$ cat config.mk
export PLATFORM = ihp-sg13g2
export DESIGN_NAME = pwm_capture
export DESIGN_NICKNAME = d
export VERILOG_FILES = /design/src/rtl/pwm_pkg.sv /design/src/rtl/sync_2ff.sv /design/src/rtl/pwm_capture.sv
export SDC_FILE = /design/constraint.sdc
export NUM_CORES = 1
export LEC_CHECK = 0
export BUFFER_PORTS_ARGS = -buffer_cell sg13g2_buf_1
export CAP_MARGIN = 0
export CORE_MARGIN = 30
export CORE_UTILIZATION = 42
export CTS_BUF_LIST = sg13g2_buf_8
export CTS_CLUSTER_SIZE = 6
export DETAILED_ROUTE_END_ITERATION = 12
export PLACE_DENSITY = 0.68
export REMOVE_ABC_BUFFERS = 1
export SYNTH_ARGS = -nofsm -noshare
export SYNTH_HDL_FRONTEND = slang
export SYNTH_SLANG_ARGS = --single-unit
$ cat constraint.sdc
create_clock -name ck -period 2.72 [get_ports ck]
set_input_delay 0.544 -clock ck [delete_from_list [all_inputs] [get_ports ck]]
set_output_delay 0.544 -clock ck [all_outputs]
set_load 0.02 [all_outputs]
$ cat src/rtl/pwm_pkg.sv
// pwm_pkg: shared PWM types and defaults.
// Used by pwm_capture and the PWM generator.
package pwm_pkg;

  localparam int CNT_W_DEF = 16;

  typedef enum logic [1:0] {
    IDLE,
    HIGH,
    LOW
  } pwm_state_t;

endpackage

$ cat src/rtl/sync_2ff.sv
// sync_2ff: two-flop synchronizer for an async input.
// Ports: ck, rst (sync, active-high), d (async in), q (synced out).
module sync_2ff (
  input  logic ck,
  input  logic rst,
  input  logic d,
  output logic q
);

  logic s1;
  logic s2;

  always_ff @(posedge ck) begin
    if (rst) begin
      s1 <= 1'b0;
      s2 <= 1'b0;
    end else begin
      s1 <= d;
      s2 <= s1;
    end
  end

  assign q = s2;

endmodule

$ cat src/rtl/pwm_capture.sv
// pwm_capture: measures PWM period/high time in ck cycles.
// Ports: ck, rst, pwm_in -> period, high, valid, stuck, stuck_lvl.
module pwm_capture
  import pwm_pkg::*;
#(
  parameter int CNT_W = CNT_W_DEF
) (
  input  logic             ck,
  input  logic             rst,
  input  logic             pwm_in,
  output logic [CNT_W-1:0] period,
  output logic [CNT_W-1:0] high,
  output logic             valid,
  output logic             stuck,
  output logic             stuck_lvl
);

  localparam logic [CNT_W-1:0] CNT_MAX = '1;
  localparam logic [CNT_W-1:0] CNT_ONE = CNT_W'(1);

  logic s2;
  logic s3;
  logic rise;
  logic fall;

  pwm_state_t       state, state_n;
  logic [CNT_W-1:0] per_cnt, per_n;
  logic [CNT_W-1:0] hi_cnt, hi_n;
  logic [CNT_W-1:0] period_n, high_n;
  logic             valid_n, stuck_n, lvl_n;
  logic [CNT_W-1:0] per_inc;
  logic             at_max;

  sync_2ff u_sync (
    .ck  (ck),
    .rst (rst),
    .d   (pwm_in),
    .q   (s2)
  );

  assign rise   = s2 & ~s3;
  assign fall   = ~s2 & s3;
  assign at_max = (per_cnt == CNT_MAX);
  // saturate so a fall at the limit can't wrap
  assign per_inc = at_max ? CNT_MAX : per_cnt + CNT_ONE;

  always_ff @(posedge ck) begin
    if (rst) begin
      s3        <= 1'b0;
      state     <= IDLE;
      per_cnt   <= '0;
      hi_cnt    <= '0;
      period    <= '0;
      high      <= '0;
      valid     <= 1'b0;
      stuck     <= 1'b0;
      stuck_lvl <= 1'b0;
    end else begin
      s3        <= s2;
      state     <= state_n;
      per_cnt   <= per_n;
      hi_cnt    <= hi_n;
      period    <= period_n;
      high      <= high_n;
      valid     <= valid_n;
      stuck     <= stuck_n;
      stuck_lvl <= lvl_n;
    end
  end

  always_comb begin
    state_n  = state;
    per_n    = per_cnt;
    hi_n     = hi_cnt;
    period_n = period;
    high_n   = high;
    valid_n  = 1'b0;
    stuck_n  = stuck;
    lvl_n    = stuck_lvl;
    unique case (state)
      IDLE: begin
        if (rise) begin
          per_n   = CNT_ONE;
          hi_n    = CNT_ONE;
          stuck_n = 1'b0;
          state_n = HIGH;
        end
      end
      HIGH: begin
        if (fall) begin
          per_n   = per_inc;
          state_n = LOW;
        end else if (at_max) begin
          stuck_n = 1'b1;
          lvl_n   = s2;
          state_n = IDLE;
        end else begin
          per_n = per_inc;
          hi_n  = hi_cnt + CNT_ONE;
        end
      end
      LOW: begin
        // rise takes priority over timeout
        if (rise) begin
          period_n = per_cnt;
          high_n   = hi_cnt;
          valid_n  = 1'b1;
          per_n    = CNT_ONE;
          hi_n     = CNT_ONE;
          state_n  = HIGH;
        end else if (at_max) begin
          stuck_n = 1'b1;
          lvl_n   = s2;
          state_n = IDLE;
        end else begin
          per_n = per_inc;
        end
      end
      default: state_n = IDLE;
    endcase
  end

endmodule

==> impl_metrics.csv, run 1 <==
group,metric,value,unit
logic_synthesis,synth_area_leaders,"dfrbpq_1, nand2_1, a21oi_1",
global_routing,grtUsageTotal,4.78,%
sta,worstMarginPinSlew,395,ps
power,total_power,2.25,mW
die,num_rows,33,
die,ioPinCount,38,
power,ir_drop,5.39,mV
routing,vias,3081,
final_layout,layout_common_cells,"nand2_1, dfrbpq_1, tiehi",
worst_setup_path,regToRegSetupSlack,1040,ps
logic_synthesis,syn_avg_cell_area,16.0,sq um
placement,place.gp.congestion,0.477,
placement,io_buffers,37,
sta,fin_setup_tns,0,ps
worst_setup_path,crit_buf_inv,2,
logic_synthesis,ys_warn_count,1,
final_layout,final_common_cell,"nand2_1",
routing,post_drt_wl_per_cell,21.0,um
routing,dr.pass1.iters,4,
logic_synthesis,seq_area_frac_synth,53.5,%
final_layout,fillers,954,
die,core-area,15600,sq um
cts,numCtsBuffers,17,
routing,ant_nets,0,
routing,drc,0,
cts,clkTransAtPathRegs,30,ps
sta,drv_fanout,1,
worst_setup_path,crit_type,"flip-flop to flip-flop",
worst_setup_path,start_kind,"flip-flop",
worst_setup_path,cp_slowest_cell,"nor2_1",
logic_synthesis,syn_inst,413,
routing,viasPerCell,5.60,
cts,root_buffer,"buf_8",
worst_setup_path,cp-endpoint,"period[6]",
worst_setup_path,r2r-end,"period[6]",
worst_setup_path,cp_max_fo,8,
worst_setup_path,crit_cells,7,
final_layout,final_cells,550,
worst_setup_path,cp.arrival,1770,ps
sta,finalHoldViolations,0,
worst_setup_path,cp_slowest_stage_delay,360,ps
final_layout,area.growth.synth_to_final,18.4,%
routing,drtIter0Drc,130,
die,die_w,185,um
run_status,status,"finished with violations",
logic_synthesis,synth_top_area_share,53.5,%
routing,wl_metal2,5910,um
logic_synthesis,ys_ff_latch,72,
sta,rsz0062_at_grt,"no",
worst_setup_path,cpMostUsedCell,"buf_1",
placement,dp_cells,525,
cts,cts-htree-levels,4,
global_routing,grt_pass1_vias,3233,
sta,finalCritPeriodShare,61.8,%
cts,cts_setup_buffers,0,
worst_setup_path,path_delay_family,"simple AND/OR/NAND/NOR gates",
global_routing,overflow,0,
sta,max_slew_margin,84.2,%
logic_synthesis,syn_area,6590,sq um
die,fp.dieH,185,um
die,die_area,34300,sq um
final_layout,diodes,0,
sta,max_freq,595,MHz
die,tap_cells,0,
worst_setup_path,worstReg2RegStart,"u_sync.q",
cts,clock_path_buffers,2,
cts,tritoncts,"done",
worst_setup_path,required,2810,ps
job,cap_violations,0,
worst_setup_path,crit_chain,"nor2b_1 -> nand2b_1 -> nor2_1 -> buf_1 -> buf_1 -> nand2_1 -> a21oi_1",
sta,setup_viol,0,
final_layout,drive_above_1_share,4.00,%
routing,routed_wl,11600,um
logic_synthesis,yosysTopAreaCell,"dfrbpq_1",
worst_setup_path,startpoint,"u_sync.q",
final_layout,nets,547,
hold_path,hold_path_class,"flip-flop to flip-flop",
cts,holdBufCountCts,0,
power,p_leak,503,nW
cts,cts.sinks,72,
die,start_util,42.3,%
final_layout,utilization,50.1,%
worst_setup_path,critPathCaptureType,"flip-flop",
global_routing,antenna_found_initial,0,
logic_synthesis,synth_cell_type_count,31,
sta,maxSlewViolCount,0,
routing,dr_wl_metal3,5450,um
global_routing,grt_max_degree,17,
worst_setup_path,worst-r2r-cell-count,7,
placement,place_hpwl,8890,um
cts,cts_resized,0,
power,power.density,289,nW/um^2
run_status,violations,"fanout limit",
sta,skew,6.82,ps
routing,wl_metal4,201,um
sta,period_needed,1680,ps
cts,clk_latency,230,ps
global_routing,grt_pass1_wl,19100,um
logic_synthesis,ys.flop_type,"dfrbpq_1",
==> per-stage QoR <==
step,setup slack (ps),hold slack (ps),instance area [sq um]
after floorplan,1200,243,6880
after global placement,1130,252,7360
after detailed placement,1050,252,7360
after CTS,1030,263,7810
after global routing,852,277,7810
final,1040,260,7810
==> cell families (layout without fill, tap and decap cells) <==
kind of cell,after synthesis,after routing,synth area share (%)
AOI/OAI and AO/OA,111,111,16.6
muxes,4,4,1.10
and+or+nand+nor,186,186,24.1
DFF,72,72,53.5
other,1,72,0.110
buffers and inverters,39,105,4.54
==> Yosys cell counts (4+ instances only) <==
library cell	instances
nand2_1	81
dfrbpq_1	72
a21oi_1	57
nor2_1	33
o21ai_1	27
buf_1	21
inv_1	14
nor3_1	13
a22oi_1	12
nand4_1	11
a21o_1	10
nand2b_1	9
nand3_1	8
nor2b_1	7
and2_1	5
a221oi_1	4
mux2_1	4
nand3b_1	4
==> power breakdown <==
group	internal (mW)	total, mW	switching (mW)
logic	0.0180	0.0642	0.0462
clock network	0.463	0.744	0.281
registers	1.44	1.45	0.00525
==> how the worst min path moves through the flow <==
stage	slack, ps	from	cells past startpoint	end
3_3_place_gp	250	u_sync.s1	1	u_sync.q
4_1_cts	260	u_sync.s1	1	u_sync.q
3_5_place_dp	250	u_sync.s1	1	u_sync.q
2_1_floorplan	240	u_sync.s1	1	u_sync.q
5_1_grt	280	u_sync.s1	1	u_sync.q
6_report	260	u_sync.s1	1	u_sync.q
==> layer usage <==
layer / up-vias / track usage [%] / share of wire [%]
Metal5: - / 0 / 0
Metal4: 0 / 0 / 1.7
Metal3: 34 / 8.11 / 47
Metal2: 1363 / 11.3 / 51
Metal1: 1684 / - / -
==> worst register-to-register path: stages (launching register included) <==
cell and delay (ps):
dfrbpq_1 220, nor2b_1 170, nand2b_1 220, nor2_1 360, buf_1 220, buf_1 200, nand2_1 90, a21oi_1 70
==> area by class of cell <==
class	count	area (sq um)	area share, %
inverter	14	76.2	0.976
timing repair buffer	66	479	6.14
sequential	72	3530	45.2
tie	72	523	6.69
clock buffer	17	401	5.14
multi-input combinational	301	2760	35.3
clock inverter	8	43.5	0.558
==> flip-flops by register name, indices dropped and copies added, names as in the netlist <==
name / flops
hi_cnt: 16
u_sync.q: 1
period: 16
state: 2
valid: 1
high: 16
s3: 1
per_cnt: 16
u_sync.s1: 1
stuck_lvl: 1
stuck: 1
Note: power is estimated with default switching activity, not from simulation.
==> inputs of run 2 (changes only) <==
Clock period 2.72 ns to 1.7 ns, I/O delays scaled along.
==> impl_metrics.csv, run 2 (synthesis gave the netlist of run 1 again) <==
group,metric,value,unit
run_status,status,"finished with violations",
run_status,violations,"fanout limit",
sta,fin_setup_tns,0,ps
power,power.density,459,nW/um^2
routing,vias,3200,
hold_path,holdPathStages,2,
global_routing,antenna_found_initial,0,
cts,clock_path_buffers,2,
die,tap_cells,0,
worst_setup_path,crit_type,"flip-flop to flip-flop",
hold_path,hold_path_class,"input port to flip-flop",
sta,finalHoldViolations,0,
worst_setup_path,cp_slowest_cell,"dfrbpq_1",
routing,drtIter0Drc,130,
placement,io_buffers,37,
cts,cts_setup_buffers,0,
routing,viasPerCell,5.70,
cts,tritoncts,"done",
worst_setup_path,critPathCaptureType,"flip-flop",
global_routing,grtUsageTotal,4.96,%
routing,post_drt_wl_per_cell,21.6,um
sta,max_freq,685,MHz
hold_path,hold_path_end,"u_sync.s1",
die,core-area,15600,sq um
worst_setup_path,worstReg2RegStart,"per_cnt[0]",
global_routing,grt_pass1_wl,19800,um
sta,layout_setup_ws,239,ps
worst_setup_path,regToRegSetupSlack,240,ps
die,fp.dieH,185,um
job,cap_violations,0,
routing,dr.pass1.iters,5,
final_layout,nets,558,
hold_path,holdCritStartpoint,"pwm_in",
placement,place.gp.congestion,0.481,
power,ir_drop,9.44,mV
sta,worstMarginPinSlew,355,ps
cts,clk_latency,230,ps
die,num_rows,33,
worst_setup_path,worst-r2r-cell-count,8,
routing,routed_wl,12100,um
routing,dr_wl_metal3,5590,um
worst_setup_path,required,1790,ps
die,start_util,42.3,%
sta,period_needed,1460,ps
final_layout,utilization,50.7,%
final_layout,diodes,0,
sta,finalCritPeriodShare,85.9,%
cts,cts-htree-levels,4,
routing,wl_metal2,6320,um
sta,drv_fanout,1,
final_layout,drive_above_1_share,4.63,%
cts,clkTransAtPathRegs,30,ps
routing,ant_nets,0,
cts,cts.sinks,72,
final_layout,final_common_cell,"nand2_1",
sta,rsz0062_at_grt,"no",
final_layout,layout_common_cells,"nand2_1, buf_1, dfrbpq_1, tiehi, a21oi_1",
power,p_leak,504,nW
routing,drc,0,
final_layout,area.growth.synth_to_final,19.8,%
global_routing,grt_pass1_vias,3280,
cts,holdBufCountCts,0,
sta,whs,256,ps
worst_setup_path,crit_chain,"nand4_1 -> buf_1 -> nor4_2 -> buf_2 -> buf_1 -> nand2_1 -> and3_1 -> nor3_1",
placement,place_hpwl,9310,um
worst_setup_path,cp.arrival,1550,ps
cts,root_buffer,"buf_8",
cts,cts_resized,0,
worst_setup_path,cp_max_fo,8,
cts,numCtsBuffers,17,
worst_setup_path,start_kind,"flip-flop",
global_routing,grt_max_degree,17,
worst_setup_path,cpMostUsedCell,"buf_1",
die,die_w,185,um
worst_setup_path,r2r-end,"hi_cnt[5]",
worst_setup_path,cp_slowest_stage_delay,260,ps
sta,max_slew_margin,85.8,%
sta,maxSlewViolCount,0,
sta,skew,4.29,ps
sta,setup_viol,0,
die,die_area,34300,sq um
global_routing,overflow,0,
die,ioPinCount,38,
routing,wl_metal4,177,um
placement,detailedPlace.worstSlack,269,ps
## run 2: layout make-up
cell class                      count  area [sq um]
Timing Repair Buffer               77           566
Inverter                           14          76.2
Fill cell                         921          7670
Multi-Input combinational cell    301          2760
Clock inverter                      8          43.5
Sequential cell                    72          3530
Tie cell                           72           523
Clock buffer                       17           401
## run 2: report_power, final
part | total (mW) | switching, mW | internal [mW]
Sequential | 2.31 | 0.00881 | 2.30
Clock | 1.20 | 0.460 | 0.740
Combinational | 0.107 | 0.0770 | 0.0300
## run 2: per-stage QoR
stage / total power, mW / cells / instance area [sq um]
floorplan: 2.39 / 459 / 6880
global placement: 2.43 / 536 / 7450
detailed placement: 2.44 / 536 / 7450
CTS: 3.65 / 561 / 7890
global route: 3.73 / 561 / 7890
finish: 3.62 / 561 / 7890
## run 2: how the worst max path moves through the flow
stage	startpoint	end	cells past startpoint
finish	per_cnt[0]	hi_cnt[5]	8
detailed placement	per_cnt[0]	hi_cnt[5]	8
global route	per_cnt[0]	stuck_lvl	7
CTS	per_cnt[0]	stuck_lvl	7
global placement	per_cnt[1]	stuck_lvl	7
floorplan	u_sync.q	high[0]	5
## run 2: layer usage
layer   part of all wire [%]  global-route usage, %
Metal5                  0.34                      0
Metal2                    52                   12.1
Metal4                   1.5                      0
Metal3                    46                   8.17
## run 2: critical path, delay by kind of cell (launching register included)
family,cells,cell delay [ps]
buffers and inverters,3,440
flip-flops,1,260
AND/OR/NAND/NOR,5,620
==> inputs of run 3 (changes only) <==
Settings changed: ABC_AREA set to 1, PLACE_DENSITY 0.68 to 0.69, SLEW_MARGIN set to 20.
Clock period 1.7 ns to 1.4 ns, I/O delays scaled along.
==> impl_metrics.csv, run 3 <==
group,metric,value,unit
run_status,status,"finished with violations",
run_status,violations,"fanout limit, setup timing",
routing,vias,3126,
final_layout,final_common_cell,"buf_1",
routing,ant_nets,0,
final_layout,drive_above_1_share,11.0,%
logic_synthesis,synth_top_area_share,55.4,%
global_routing,grt_max_degree,17,
logic_synthesis,synth_compound_area_share,19.3,%
cts,root_buffer,"buf_8",
logic_synthesis,yosysTopAreaCell,"dfrbpq_1",
final_layout,seqCellArea,3530,sq um
worst_setup_path,required,1490,ps
logic_synthesis,synthSimpleGateAreaFrac,16.3,%
routing,routed_wl,12300,um
power,swShare,15.3,%
power,p_comb_share,3.2,%
logic_synthesis,synth_cell_type_count,24,
sta,skew,7.78,ps
logic_synthesis,synthMuxAreaShare,0,%
sta,period_needed,1660,ps
sta,maxSlewViolCount,0,
final_layout,multiInputGateArea,2500,sq um
sta,max_slew_margin,84.1,%
routing,viasPerCell,5.19,
worst_setup_path,critPathCaptureType,"flip-flop",
placement,place.gp.congestion,0.492,
routing,drtIter0Drc,108,
cts,clock_path_buffers,2,
worst_setup_path,cp.arrival,1750,ps
worst_setup_path,start_kind,"flip-flop",
cts,numCtsBuffers,17,
global_routing,grt_use_metal3,7.18,%
global_routing,grt_pass1_wl,19200,um
placement,place_hpwl,9130,um
power,ir_drop,7.96,mV
routing,dr.pass1.iters,5,
sta,finalHoldViolations,0,
die,start_util,43.0,%
power,p_leak,439,nW
final_layout,layout_common_cells,"buf_1, tiehi, dfrbpq_1",
global_routing,grtUsageTotal,4.99,%
logic_synthesis,ys_warn_count,1,
logic_synthesis,yosys.cell_count.top_type,"a21oi_1",
sta,setup_viol,36,
logic_synthesis,seq_area_frac_synth,55.4,%
sta,rsz0062_at_grt,"yes",
logic_synthesis,synth-xor-area-share,2.05,%
final_layout,diodes,0,
final_layout,area.growth.synth_to_final,30.6,%
die,die_area,33500,sq um
sta,finalCritPeriodShare,119,%
global_routing,global_route.peak_usage_layer,"Metal2",
power,pwr-share-seq,63.5,%
die,tap_cells,0,
placement,io_buffers,37,
sta,whs,206,ps
job,cap_violations,0,
logic_synthesis,syn_inst,403,
sta,max_freq,603,MHz
sta,layout_setup_ws,-259,ps
cts,clk_latency,230,ps
worst_setup_path,crit_type,"flip-flop to flip-flop",
cts,clkTransAtPathRegs,30,ps
global_routing,antenna_found_initial,0,
routing,post_drt_wl_per_cell,20.5,um
cts,tritoncts,"done",
sta,worstMarginPinSlew,400,ps
routing,wl_metal4,195,um
hold_path,hold_path_class,"input port to flip-flop",
logic_synthesis,ys.flop_type,"dfrbpq_1",
power,internal_power,3.74,mW
routing,wl_metal2,7220,um
logic_synthesis,ys_ff_latch,72,
sta,fin_setup_tns,-6800,ps
final_layout,fillers,842,
routing,dr_wl_metal3,4910,um
global_routing,overflow,0,
logic_synthesis,syn_avg_cell_area,15.8,sq um
power,clkPwrFrac,33.3,%
power,p_sw,675,uW
cts,holdBufCountCts,0,
die,num_rows,32,
logic_synthesis,synth_common_cells,"a21oi_1, dfrbpq_1, inv_1",
worst_setup_path,cp_max_fo,7,
die,fp.dieH,183,um
logic_synthesis,synth_area_leaders,"dfrbpq_1, a21oi_1, o21ai_1",
routing,drc,0,
sta,drv_fanout,1,
cts,cts-htree-levels,4,
die,die_w,183,um
logic_synthesis,syn_area,6360,sq um
cts,cts.sinks,72,
logic_synthesis,synth_comb_area_leader,"compound AO/OA/AOI/OAI gates",
die,core-area,14800,sq um
global_routing,metal4_usage,0,%
power,power.density,531,nW/um^2
die,ioPinCount,38,
global_routing,grt_pass1_vias,3053,
final_layout,nets,599,
global_routing,use_metal2,13.5,%
## run 3: cell types whose count changed after synthesis, sizes merged, moves of 4 or more
cell,before,now
a21oi,58,74
a22oi,12,0
inv,14,45
mux2,4,0
nand2,81,42
nand3,8,24
nand3b,4,0
nand4,11,2
nor2,34,27
nor2b,8,3
nor4,5,0
o21ai,27,41
xnor2,0,9
## run 3: final timing paths
kind / startpoint / end / slack [ps] / depth (start not counted)
worst max-delay path: per_cnt[1] / hi_cnt[1] / -260 / 11
worst min-delay path: pwm_in / u_sync.s1 / 210 / 2
worst max register to register: per_cnt[1] / hi_cnt[1] / -260 / 11
worst min register to register: u_sync.s1 / u_sync.q / 260 / 1
## run 3: kinds of logic after synthesis
| group | count (synthesis) |
|---|---|
| other cells | 1 |
| xor+xnor | 9 |
| buf+inv | 68 |
| simple gates | 124 |
| flops | 72 |
| compound gates | 129 |
## run 3: what timing repair did
item / in CTS / in global routing
setup endpoints to repair: 33 / 49
setup buffers: 8 / 9
gates resized for setup: 24 / 15
pin swaps: 3 / 6
## run 3: power groups by stage
stage          sequential, mW  clock (mW)  combinational [mW]
3_5_place_dp             2.83           0               0.122
5_1_grt                  2.80        1.57               0.156
3_3_place_gp             2.83           0               0.120
2_1_floorplan            2.83           0              0.0627
6_report                 2.80        1.47               0.139
4_1_cts                  2.80        1.50               0.129
## run 3: cell type report
type / count / area share [%]
Clock buffer: 17 / 4.83
Multi-Input combinational cell: 262 / 30.1
Clock inverter: 8 / 0.524
Inverter: 45 / 3.06
Sequential cell: 72 / 42.5
Timing Repair Buffer: 126 / 12.7
Tie cell: 72 / 6.29
## run 3: worst max-delay path, stage by stage, from the launching register on
cell and delay [ps]:
dfrbpq_2 190, nand2_2 60, nor3_2 100, nand4_1 160
nor3_2 130, nand4_1 180, nor3_2 120, nand3_1 140
nand2_2 90, buf_2 140, nand3_1 110, a21oi_1 110
## run 3: metrics by stage
stage / area (sq um) / cells / util (%) / power (mW) / setup slack, ps
after floorplan: 6700 / 451 / - / 2.89 / -1020
after CTS: 8200 / 596 / 55.4 / 4.43 / -212
final: 8310 / 602 / 56.1 / 4.41 / -259
after global placement: 7570 / 563 / 51.1 / 2.95 / -205
after detailed placement: 7570 / 563 / 51.1 / 2.95 / -230
after global routing: 8310 / 602 / 56.1 / 4.53 / -403
## run 3: routing by layer
metal,share of wire (%),vias up
Metal5,0,-
Metal4,1.6,0
Metal3,40,41
Metal2,59,1369
Metal1,-,1716
